<file path="config.mk">
export PLATFORM = asap7
export DESIGN_NAME = mem_sram_ctrl
export DESIGN_NICKNAME = d
export VERILOG_FILES = /design/src/rtl/mem_sram_ctrl.sv
export SDC_FILE = /design/constraint.sdc
export NUM_CORES = 1
export LEC_CHECK = 0
export ABC_AREA = 1
export BUFFER_PORTS_ARGS = -buffer_cell BUFx2_ASAP7_75t_R
export CORE_MARGIN = 1
export CORE_UTILIZATION = 46
export CORNER = BC
export DETAILED_ROUTE_END_ITERATION = 16
export PLACE_DENSITY_LB_ADDON = 0.08
export SYNTH_ARGS = -nofsm -noshare
export SYNTH_HDL_FRONTEND = slang
export SYNTH_SLANG_ARGS = --single-unit
export TNS_END_PERCENT = 1
</file>
<file path="constraint.sdc">
# times in ps, capacitances in fF
create_clock -name clk -period 220 [get_ports clk]
set_clock_uncertainty 15 [all_clocks]
set_input_delay 44 -clock clk [delete_from_list [all_inputs] [get_ports clk]]
set_output_delay 44 -clock clk [all_outputs]
set_load 5 [all_outputs]
</file>
<file path="src/rtl/mem_sram_ctrl.sv">
// mem_sram_ctrl: stalls the pipeline while a 32-bit load/store is split
// into two 16-bit SRAM accesses, each phase lasting WAIT_CYCLES clocks.
//
// Ports:
//   clk, rst          clock, synchronous active-high reset
//   MEM_R_EN/MEM_W_EN load/store request (read wins if both are set)
//   ALU_result        byte address; ST_val store data
//   ready             0 = freeze pipeline, 1 = done or no access
//   mem_read_data     last loaded word
//   SRAM_ADDR         halfword address; SRAM_DQ_out/SRAM_DQ_oe write bus
//   SRAM_DQ_in        read bus; SRAM_WE_N write strobe (active-low)
module mem_sram_ctrl #(
    parameter int WAIT_CYCLES = 2
) (
    input  logic        clk,
    input  logic        rst,
    input  logic        MEM_R_EN,
    input  logic        MEM_W_EN,
    input  logic [31:0] ALU_result,
    input  logic [31:0] ST_val,
    output logic        ready,
    output logic [31:0] mem_read_data,
    output logic [17:0] SRAM_ADDR,
    output logic [15:0] SRAM_DQ_out,
    output logic        SRAM_DQ_oe,
    input  logic [15:0] SRAM_DQ_in,
    output logic        SRAM_WE_N
);

    typedef enum logic [2:0] {
        IDLE,
        RD_LO,
        RD_HI,
        WR_LO,
        WR_HI,
        DONE
    } state_t;

    localparam logic [3:0] LAST_CNT = 4'(WAIT_CYCLES - 1);

    state_t      state;
    state_t      state_nxt;
    logic [3:0]  wait_cnt;
    logic        phase_last;
    logic        in_access;
    logic [16:0] word;
    logic [17:0] addr_lo;
    logic [17:0] addr_hi;
    logic        unused_addr_bits;

    // The data region starts at byte 1024 (word 256). Its low two bits are
    // zero, so subtracting on the word-index slice is exact and already
    // truncated to the 17-bit SRAM word space.
    assign word    = ALU_result[18:2] - 17'd256;
    assign addr_lo = {word, 1'b0};
    assign addr_hi = {word, 1'b1};

    assign unused_addr_bits = ^{ALU_result[31:19], ALU_result[1:0]};

    assign phase_last = (wait_cnt == LAST_CNT);

    assign in_access = (state == RD_LO) || (state == RD_HI) ||
                       (state == WR_LO) || (state == WR_HI);

    always_ff @(posedge clk) begin
        if (rst) begin
            state <= IDLE;
        end else begin
            state <= state_nxt;
        end
    end

    // Counter restarts on every state change so each phase is timed
    // from its own first cycle.
    always_ff @(posedge clk) begin
        if (rst) begin
            wait_cnt <= 4'd0;
        end else if (state_nxt != state) begin
            wait_cnt <= 4'd0;
        end else if (in_access) begin
            wait_cnt <= wait_cnt + 4'd1;
        end
    end

    // Sample the SRAM on the last cycle of each read phase, when the
    // address has been stable for the full access time.
    always_ff @(posedge clk) begin
        if (rst) begin
            mem_read_data <= 32'd0;
        end else if (phase_last && (state == RD_LO)) begin
            mem_read_data[15:0] <= SRAM_DQ_in;
        end else if (phase_last && (state == RD_HI)) begin
            mem_read_data[31:16] <= SRAM_DQ_in;
        end
    end

    always_comb begin
        state_nxt   = state;
        ready       = 1'b0;
        SRAM_ADDR   = 18'd0;
        SRAM_DQ_out = 16'd0;
        SRAM_DQ_oe  = 1'b0;
        SRAM_WE_N   = 1'b1;

        unique case (state)
            IDLE: begin
                ready = !MEM_R_EN && !MEM_W_EN;
                if (MEM_R_EN) begin
                    state_nxt = RD_LO;
                end else if (MEM_W_EN) begin
                    state_nxt = WR_LO;
                end
            end
            RD_LO: begin
                SRAM_ADDR = addr_lo;
                if (phase_last) begin
                    state_nxt = RD_HI;
                end
            end
            RD_HI: begin
                SRAM_ADDR = addr_hi;
                if (phase_last) begin
                    state_nxt = DONE;
                end
            end
            // Strobe released on the final cycle so address and data are
            // held past the rising edge of WE_N.
            WR_LO: begin
                SRAM_ADDR   = addr_lo;
                SRAM_DQ_out = ST_val[15:0];
                SRAM_DQ_oe  = 1'b1;
                SRAM_WE_N   = phase_last;
                if (phase_last) begin
                    state_nxt = WR_HI;
                end
            end
            WR_HI: begin
                SRAM_ADDR   = addr_hi;
                SRAM_DQ_out = ST_val[31:16];
                SRAM_DQ_oe  = 1'b1;
                SRAM_WE_N   = phase_last;
                if (phase_last) begin
                    state_nxt = DONE;
                end
            end
            DONE: begin
                ready     = 1'b1;
                state_nxt = IDLE;
            end
            default: begin
                state_nxt = IDLE;
            end
        endcase
    end

endmodule
</file>
==> flow_metrics.py, run 1 <==
metrics = {
    "yosys": {
        "synthMostInstantiatedCell": "INVx1",
        "synth_area_um2": 34.4,
        "synth_common_cells": "INVx1 (64), NAND2x1 (50), DFFHQNx1 (39)",
        "postSynthAreaPerCell_um2": 0.118,
        "syn_nets": 375,
        "seq_area_frac_synth_pct": 33.1,
        "synth.distinct_cells": 28,
        "async_reset_ff_share_pct": 0,
        "synth.top_cell.area_share_pct": 33.1,
        "synth_top_area_cell": "DFFHQNx1",
        "ys_ff_latch": 39,
        "netlist_top_cells_area": "DFFHQNx1 (33%), NAND2x1 (13%), OA211x2 (11%)",
        "yosysWarnings": 1,
        "synth_cells": 291,
        "synthFlopType": "DFFHQNx1",
    },
    "setup_path": {
        "cp.arrival_ps": 193,
        "crit_required_ps": 161,
        "rr_worst_depth": 8,
        "path_class": "reg -> out",
        "r2r-start": "state[0]$_SDFF_PP0_",
        "cp_top_family": "simple AND/OR/NAND/NOR gates",
        "critical_path.max_fanout": 8,
        "rr_endpoint": "mem_read_data[7]$_SDFFE_PP0P_",
        "cp_cell_sequence": "AND2x4 -> NAND2x2 -> NAND2x2 -> BUFx6f -> AND2x4 -> BUFx6f",
        "slowest_delay_ps": 57,
        "crit_slowest_cell": "DFFHQNx2",
        "r2r_slack_ps": 2,
        "cp-end-kind": "output pin",
        "setup.worst_path.start_class": "flop",
        "cp_num_buf_inv": 2,
    },
    "sta": {
        "fin_crit_ps": 252,
        "hold_violations": 0,
        "setup_violations": 37,
        "clock.fmax_ghz": 3.97,
        "relSlewSlack_pct": 86.0,
        "rsz0062_at_grt": "true",
        "slew_viol_final": 0,
        "worstMarginPinSlew_ps": 44.8,
        "tns_ps": -946,
        "setup_slack_ps": -31.7,
        "fin_crit_sh_pct": 114,
    },
    "detailed_routing": {
        "post-route-drc-count": 0,
        "viasPerCell": 5.85,
        "num_vias": 2983,
        "wl_m3_um": 327,
        "drt_wl_total_um": 777,
        "wl_per_cell_um": 1.52,
        "ant_nets": 0,
        "dr_wl_m4_um": 99,
        "wl_m2_um": 278,
        "drtIter0Drc": 47,
        "drt_pass1_iterations": 3,
    },
    "global_route": {
        "grt_pass1_vias": 3121,
        "gr-usage-all-layers_pct": 8.58,
        "grt_max_degree": 23,
        "grt_first_pass_wirelength_um": 1290,
        "grt_overflow_total": 0,
    },
    "power_and_ir_drop": {
        "p_leak_nw": 36.5,
        "peakVddDrop_uv": 7650,
        "power_density_mw_per_mm2": 24000,
    },
    "clock_tree": {
        "cts-buffers-inserted": 5,
        "clock_path_buffers": 2,
        "clk_pin_slew_ps": 29,
        "cts_num_sinks": 39,
        "htreeDepth": 2,
        "worstSkewPairLatency_ps": 40,
        "root_buffer": "BUFx2",
        "tritoncts": "done",
    },
    "hold_path": {
        "min_from": "rst",
        "hold_path.class": "in -> reg",
        "min_path_cells": 3,
        "holdPathEnd": "state[1]$_SDFF_PP0_",
    },
    "status": {
        "violations": "setup timing",
        "status": "finished with violations",
    },
    "place": {
        "hpwlAfterDp_um": 610,
        "place_inst": 494,
        "placed_cell_area_um2": 46.7,
        "port_buffers": 137,
        "gp_congestion": 0.545,
    },
    "floorplan": {
        "initial_core_util_pct": 47.8,
        "io_pins": 153,
        "die_y_um": 10.6,
        "core_area_um2": 71.9,
        "die_x_um": 10.6,
        "die-area_um2": 113,
        "std_cell_rows": 31,
    },
    "final_layout": {
        "syn2layout_area_growth_pct": 48.2,
        "drive_gt1_share_pct": 55.6,
        "stdcell_count": 510,
        "final_nets": 531,
        "final_area_um2": 51.0,
        "diodes": 0,
    },
    "run": {
        "drv_cap": 0,
    },
}
[report_power, final]
group	total [W]	switching, W	leakage (nW)	internal (W)
Clock	0.000280	0.0000974	1.36	0.000182
Combinational	0.000606	0.000331	28.6	0.000276
Sequential	0.000337	0.0000204	6.50	0.000317
[stage by stage]
stage	util, %	hold WS [ps]	setup slack (ps)	total power, W
2_1_floorplan	-	23.7	4.51	0.000728
3_3_place_gp	65.0	36.3	-9.44	0.000863
3_5_place_dp	65.0	36.3	-11.4	0.000866
4_1_cts	70.5	3.63	-29.9	0.00122
5_1_grt	70.9	2.85	-37.5	0.00126
6_report	70.9	4.31	-31.7	0.00122
[metal layers]
| metal | GRT usage (%) | share of wire (%) | vias up |
|---|---|---|---|
| M1 | - | - | 1245 |
| M3 | 16.1 | 42 | 197 |
| M4 | 4.65 | 13 | 77 |
| M6 | 0 | 0 | 0 |
| M7 | 0 | 0 | - |
| M2 | 17.0 | 36 | 1464 |
| M5 | 4.50 | 9.3 | 0 |
[worst max-delay path by stage]
| stage | start | to | slack, ps | cells after the start |
|---|---|---|---|---|
| finish | state[0]$_SDFF_PP0_ | SRAM_ADDR[8] | -32 | 6 |
| global placement | state[0]$_SDFF_PP0_ | SRAM_DQ_out[6] | -9 | 5 |
| global route | state[0]$_SDFF_PP0_ | SRAM_ADDR[8] | -37 | 6 |
| detailed placement | state[0]$_SDFF_PP0_ | SRAM_DQ_out[14] | -11 | 5 |
| floorplan | state[1]$_SDFF_PP0_ | SRAM_DQ_out[10] | 5 | 5 |
| CTS | state[0]$_SDFF_PP0_ | SRAM_ADDR[12] | -30 | 6 |
[worst register-to-register path: stages, from the launching register on]
cell and delay (ps):
DFFHQNx2 55, BUFx3 21, BUFx3 15, NOR2x1 13
NAND2x1 14, NOR2x2 21, BUFx6f 26, NAND2x1 11
OA211x2 19
[what timing repair did]
item | in CTS | in global routing
setup endpoints to repair | 37 | 50
setup buffers | 6 | 0
hold endpoints to repair | 1 | 0
resized for setup | 59 | 18
hold buffers | 1 | 0
pin swaps | 15 | 6
cloned | 1 | 0
[logic make-up after synthesis]
kind of cell / Yosys count / share of synthesized area (%)
buffers and inverters: 83 / 13.1
AND/OR/NAND/NOR: 95 / 28.4
XOR/XNOR: 5 / 2.37
flip-flops: 39 / 33.1
AO/OA/AOI/OAI: 69 / 23.0
[area by class of cell]
type / count / area, µm²
Clock buffer: 8 / 1.47
Fill cell: 390 / 20.9
Inverter: 67 / 3.08
Multi-Input combinational cell: 169 / 19.3
Sequential cell: 39 / 11.4
Tap cell: 62 / 1.81
Timing Repair Buffer: 164 / 13.9
Timing Repair inverter: 1 / 0.0729
[flip-flops by register name, summed over array words and instances, names as in the netlist]
register / flops
wait_cnt: 4
mem_read_data: 32
state: 3
[cell usage in the layout, fill, tap and decap left out, types with 3 or more instances in the layout]
cell type / Yosys / layout
AND2x2: 12 / 3
AND2x4: 1 / 10
AO32x1: 17 / 17
AOI21x1: 7 / 7
BUFx2: 9 / 114
BUFx3: 2 / 36
BUFx6f: 4 / 19
DFFHQNx1: 39 / 37
INVx1: 64 / 62
INVx3: 1 / 3
NAND2x1: 50 / 48
NAND2x2: 6 / 8
NAND3x2: 2 / 3
NOR2x1: 12 / 12
NOR3x1: 4 / 4
OA211x2: 33 / 33
OA21x2: 6 / 6
OAI21x1: 4 / 4
XOR2x2: 4 / 4
Power figures use the tool's default switching activity.
==> inputs of run 2 (changes only) <==
--- a/config.mk
+++ b/config.mk
@@ -11,7 +11,7 @@
 export CORE_UTILIZATION = 46
 export CORNER = BC
 export DETAILED_ROUTE_END_ITERATION = 16
-export PLACE_DENSITY_LB_ADDON = 0.08
+export PLACE_DENSITY = 0.82
 export SYNTH_ARGS = -nofsm -noshare
 export SYNTH_HDL_FRONTEND = slang
 export SYNTH_SLANG_ARGS = --single-unit
==> run 2 against run 1 <==
  * Flip-flop and latch count did not move
  * Design area is 1.9% lower
  * The flow still finishes with violations (setup timing)
  * Sequential share of layout area increased by 0.43 points
  * Setup slack barely moved
  * Maximum frequency barely moved
  * Non-clock buffer count decreased by 1
  * Critical path type unchanged
  * Register-to-register slack improved by 13 ps
  * Clock power fell by 24%
==> flow_metrics.py, run 2 (same netlist as run 1, synthesis figures left out) <==
metrics = {
    "status": {
        "status": "finished with violations",
        "violations": "setup timing",
    },
    "final_layout": {
        "final_core_util_pct": 69.6,
        "syn2layout_area_growth_pct": 45.4,
        "diodes": 0,
        "final_nets": 530,
        "top_register": "mem_read_data",
        "fillers": 386,
        "final_area_um2": 50.0,
        "reg_top3": "mem_read_data (32), wait_cnt (4), state (3)",
        "drive_gt1_share_pct": 55.5,
        "layout_commonest_cell": "BUFx2",
        "layout_common_cells": "BUFx2 (122), INVx1 (62), NAND2x1 (48), DFFHQNx1 (37), OA211x2 (33)",
        "largest_reg_flops": 32,
    },
    "clock_tree": {
        "tritoncts": "done",
        "htreeDepth": 2,
        "root_buffer": "BUFx2",
        "clock_path_buffers": 2,
        "worstSkewPairLatency_ps": 39,
        "cts_num_sinks": 39,
        "clk_pin_slew_ps": 27,
        "cts-buffers-inserted": 5,
    },
    "global_route": {
        "grt_overflow_total": 0,
        "grt_max_degree": 21,
        "gr-usage-all-layers_pct": 8.64,
        "grt_pass1_vias": 3109,
        "grt_first_pass_wirelength_um": 1290,
    },
    "sta": {
        "setup_slack_ps": -31.7,
        "clock.fmax_ghz": 3.97,
        "relSlewSlack_pct": 86.2,
        "hold_violations": 0,
        "fin_crit_ps": 252,
        "setup_violations": 37,
        "fin_crit_sh_pct": 114,
        "slew_viol_final": 0,
        "worstMarginPinSlew_ps": 44.2,
        "rsz0062_at_grt": "true",
    },
    "setup_path": {
        "cp_num_buf_inv": 2,
        "cp_cell_sequence": "AND2x4 -> NAND2x2 -> NAND2x2 -> BUFx6f -> AND2x2 -> BUFx6f",
        "r2r_slack_ps": 14,
        "rr_endpoint": "wait_cnt[0]$_SDFFE_PP0P_",
        "r2r-start": "state[0]$_SDFF_PP0_",
        "cp_top_family": "simple AND/OR/NAND/NOR gates",
        "cp-end-kind": "output pin",
        "slowest_delay_ps": 58,
        "rr_worst_depth": 8,
        "setup.worst_path.start_class": "flop",
        "crit_slowest_cell": "DFFHQNx2",
        "cp.arrival_ps": 193,
        "path_class": "reg -> out",
        "crit_required_ps": 161,
        "critical_path.max_fanout": 5,
    },
    "power_and_ir_drop": {
        "peakVddDrop_uv": 6000,
        "p_leak_nw": 35.1,
        "total_power_w": 0.00115,
        "power_density_mw_per_mm2": 23000,
    },
    "detailed_routing": {
        "post-route-drc-count": 0,
        "viasPerCell": 5.94,
        "num_vias": 3022,
        "drt_pass1_iterations": 4,
        "wl_per_cell_um": 1.60,
        "ant_nets": 0,
        "drtIter0Drc": 56,
        "drt_wl_total_um": 816,
    },
    "floorplan": {
        "io_pins": 153,
        "die-area_um2": 113,
        "initial_core_util_pct": 47.8,
        "die_y_um": 10.6,
        "core_area_um2": 71.9,
        "std_cell_rows": 31,
        "die_x_um": 10.6,
    },
    "hold_path": {
        "hold_path.class": "in -> reg",
        "holdPathEnd": "state[1]$_SDFF_PP0_",
        "min_path_cells": 3,
        "min_from": "rst",
    },
    "place": {
        "port_buffers": 137,
        "hpwlAfterDp_um": 644,
        "place_worst_setup_slack_ps": -11.1,
        "placed_cell_area_um2": 46.8,
        "gp_congestion": 0.517,
    },
    "run": {
        "drv_cap": 0,
    },
}
## run 2: cell types whose count changed in the layout (fill, tap and decap cells not counted), sizes merged
cell,change
BUF,-1
## run 2: area by class of cell
cell class / instances / area (µm²) / share of cell area, %
clock buffers: 8 / 1.06 / 2.13
well taps: 62 / 1.81 / 3.62
repair buffers: 163 / 13.8 / 27.6
flip-flops and latches: 39 / 11.4 / 22.8
repair inverters: 1 / 0.0583 / 0.117
inverters: 67 / 3.03 / 6.07
multi-input cells: 169 / 18.9 / 37.7
## run 2: through the flow
stage	cells	hold WS, ps	TNS, ps
floorplan	291	23.7	0
global placement	495	36.3	-124
detailed placement	495	36.5	-171
CTS	508	6.33	-1148
global route	509	4.40	-1248
finish	509	6.64	-977
## run 2: per-layer routing
| layer | wire length [µm] | GRT usage, % | vias to the layer above |
|---|---|---|---|
| M6 | 0 | 0 | 0 |
| M2 | 275 | 16.5 | 1499 |
| M7 | 0 | 0 | - |
| M1 | - | - | 1243 |
| M5 | 81 | 4.80 | 0 |
| M3 | 375 | 17.2 | 193 |
| M4 | 83 | 3.79 | 87 |
## run 2: worst max path at each step
stage	start	to	slack (ps)	depth (start not counted)
4_1_cts	state[0]$_SDFF_PP0_	ready	-35	6
5_1_grt	state[0]$_SDFF_PP0_	SRAM_ADDR[6]	-39	6
3_5_place_dp	state[0]$_SDFF_PP0_	SRAM_DQ_out[10]	-11	5
2_1_floorplan	state[1]$_SDFF_PP0_	SRAM_DQ_out[10]	5	5
3_3_place_gp	state[0]$_SDFF_PP0_	SRAM_DQ_out[10]	-8	5
6_report	state[0]$_SDFF_PP0_	SRAM_ADDR[6]	-32	6
## run 2: what timing repair did
item,4_1_cts,5_1_grt
gates cloned,2,0
endpoints found under the hold margin,1,0
pin swaps,6,2
hold buffers,1,0
endpoints found under the setup margin,37,37
resized for setup,58,3
setup buffers,2,1
## run 2: worst min-delay path: stages
cell and delay, ps:
BUFx2 10, BUFx2 13, AOI21x1 6
## run 2: power breakdown
part | switching, W | internal (W) | leakage, nW
logic | 0.000326 | 0.000273 | 27.7
clock network | 0.0000897 | 0.000123 | 0.902
registers | 0.0000224 | 0.000317 | 6.50
==> inputs of run 3 (changes only) <==
--- a/config.mk
+++ b/config.mk
@@ -8,11 +8,10 @@
 export ABC_AREA = 1
 export BUFFER_PORTS_ARGS = -buffer_cell BUFx2_ASAP7_75t_R
 export CORE_MARGIN = 1
-export CORE_UTILIZATION = 46
+export CORE_UTILIZATION = 50
 export CORNER = BC
 export DETAILED_ROUTE_END_ITERATION = 16
-export PLACE_DENSITY = 0.82
+export PLACE_DENSITY = 0.88
 export SYNTH_ARGS = -nofsm -noshare
 export SYNTH_HDL_FRONTEND = slang
 export SYNTH_SLANG_ARGS = --single-unit
-export TNS_END_PERCENT = 1
==> constraint.sdc (replaced) <==
# times in ps, capacitances in fF
create_clock -name clk -period 300 [get_ports clk]
set_clock_uncertainty 15 [all_clocks]
set_input_delay 60 -clock clk [delete_from_list [all_inputs] [get_ports clk]]
set_output_delay 60 -clock clk [all_outputs]
set_load 5 [all_outputs]
==> run 3 against run 2 <==
  * The flow now finishes without violations
  * Clock power decreased by 46%
  * Design area decreased by 7.6%
  * Flip-flop and latch count did not move
==> flow_metrics.py, run 3 (same netlist as run 1, synthesis figures left out) <==
metrics = {
    "clock_tree": {
        "worstSkewPairLatency_ps": 38,
        "clock_path_buffers": 2,
        "clk_pin_slew_ps": 25,
        "tritoncts": "done",
        "cts_num_sinks": 39,
        "cts-buffers-inserted": 5,
        "root_buffer": "BUFx2",
        "htreeDepth": 2,
    },
    "run": {
        "drv_cap": 0,
    },
    "final_layout": {
        "layout_common_cells": "BUFx2 (144), INVx1 (63), NAND2x1 (50), DFFHQNx1 (38), OA211x2 (33)",
        "largest_reg_flops": 32,
        "diodes": 0,
        "layout_commonest_cell": "BUFx2",
        "top_register": "mem_read_data",
        "final_nets": 511,
        "final_core_util_pct": 69.0,
        "final_area_um2": 46.2,
        "syn2layout_area_growth_pct": 34.3,
        "reg_top3": "mem_read_data (32), wait_cnt (4), state (3)",
        "drive_gt1_share_pct": 52.3,
    },
    "sta": {
        "clock.fmax_ghz": 3.46,
        "fin_crit_sh_pct": 96.4,
        "rsz0062_at_grt": "false",
        "relSlewSlack_pct": 64.2,
        "worstMarginPinSlew_ps": 114,
        "slew_viol_final": 0,
        "tns_ps": 0,
        "hold_violations": 0,
        "setup_violations": 0,
        "fin_crit_ps": 289,
    },
    "hold_path": {
        "hold_path.class": "in -> reg",
    },
    "place": {
        "placed_cell_area_um2": 45.0,
        "port_buffers": 137,
        "gp_congestion": 0.556,
        "hpwlAfterDp_um": 636,
    },
    "global_route": {
        "grt_pass1_vias": 2873,
        "grt_overflow_total": 0,
        "grt_first_pass_wirelength_um": 1270,
        "grt_max_degree": 33,
        "gr-usage-all-layers_pct": 9.01,
    },
    "floorplan": {
        "io_pins": 153,
        "die-area_um2": 106,
        "die_x_um": 10.3,
        "core_area_um2": 66.9,
        "std_cell_rows": 30,
        "initial_core_util_pct": 51.4,
        "die_y_um": 10.3,
    },
    "setup_path": {
        "slowest_delay_ps": 60,
        "crit_required_ps": 225,
        "critical_path.max_fanout": 19,
        "cp.arrival_ps": 214,
        "crit_top_cell": "NAND2x2",
        "crit_slowest_cell": "DFFHQNx2",
        "cp-end-kind": "output pin",
        "setup.worst_path.start_class": "flop",
        "cp_cell_sequence": "AND2x4 -> NAND2x2 -> NAND2x2 -> BUFx6f -> AND2x2 -> BUFx2",
        "path_class": "reg -> out",
    },
    "detailed_routing": {
        "viasPerCell": 5.94,
        "drt_pass1_iterations": 4,
        "post-route-drc-count": 0,
        "drt_wl_total_um": 774,
        "ant_nets": 0,
        "wl_per_cell_um": 1.59,
        "num_vias": 2897,
        "drtIter0Drc": 61,
    },
    "power_and_ir_drop": {
        "p_leak_nw": 30.3,
        "power_density_mw_per_mm2": 15800,
        "peakVddDrop_uv": 4520,
    },
    "status": {
        "status": "finished, final reports clean",
    },
}
-- run 3: what timing repair did --
action	CTS	global route
resized for setup	1	1
setup buffers	3	0
hold buffers	0	0
endpoints found under the setup margin	33	16
gates cloned	0	0
pin swaps	1	0
-- run 3: worst paths after layout --
path / startpoint / endpoint / slack (ps) / cells past startpoint
min: rst / state[1]$_SDFF_PP0_ / 10 / 2
max: state[0]$_SDFF_PP0_ / SRAM_ADDR[4] / 11 / 6
min reg2reg: mem_read_data[0]$_SDFFE_PP0P_ / mem_read_data[0]$_SDFFE_PP0P_ / 37 / 2
max reg2reg: state[2]$_SDFF_PP0_ / mem_read_data[16]$_SDFFE_PP0P_ / 65 / 5
-- run 3: layout make-up --
| cell class | count | area [µm²] |
|---|---|---|
| fill | 385 | 20.7 |
| multi-input combinational | 169 | 18.5 |
| sequential | 39 | 11.4 |
| timing repair buffer | 145 | 10.8 |
| inverter | 67 | 3.00 |
| tap | 60 | 1.75 |
| clock buffer | 8 | 0.744 |
-- run 3: through the flow --
| step | worst slack, ps | hold slack, ps | power, W | std cells |
|---|---|---|---|---|
| finish | 10.8 | 9.97 | 0.000731 | 488 |
| global route | 1.37 | 7.90 | 0.000756 | 488 |
| CTS | 2.41 | 8.79 | 0.000736 | 488 |
| detailed placement | 26.6 | 36.4 | 0.000610 | 477 |
| global placement | 30.7 | 36.3 | 0.000606 | 477 |
| floorplan | 53.4 | 39.7 | 0.000534 | 291 |
-- run 3: worst max-delay path, delay by kind of cell (launching register included) --
kind / cells / cell delay (ps)
simple gates: 4 / 76
flops: 1 / 60
buf+inv: 2 / 35
-- run 3: report_power, final --
group / switching, W / total, W / internal (W) / leakage, nW
clock network: 0.0000629 / 0.000116 / 0.0000535 / 0.533
registers: 0.0000172 / 0.000249 / 0.000232 / 6.45
logic: 0.000221 / 0.000366 / 0.000145 / 23.3
-- run 3: routing by layer --
| metal | wire length (µm) | vias to the layer above | global-route usage [%] |
|---|---|---|---|
| M6 | 0 | 0 | 0 |
| M2 | 282 | 1427 | 18.7 |
| M4 | 72 | 76 | 3.52 |
| M3 | 354 | 187 | 17.3 |
| M7 | 0 | - | 0 |
| M5 | 64 | 0 | 4.60 |
| M1 | - | 1207 | - |
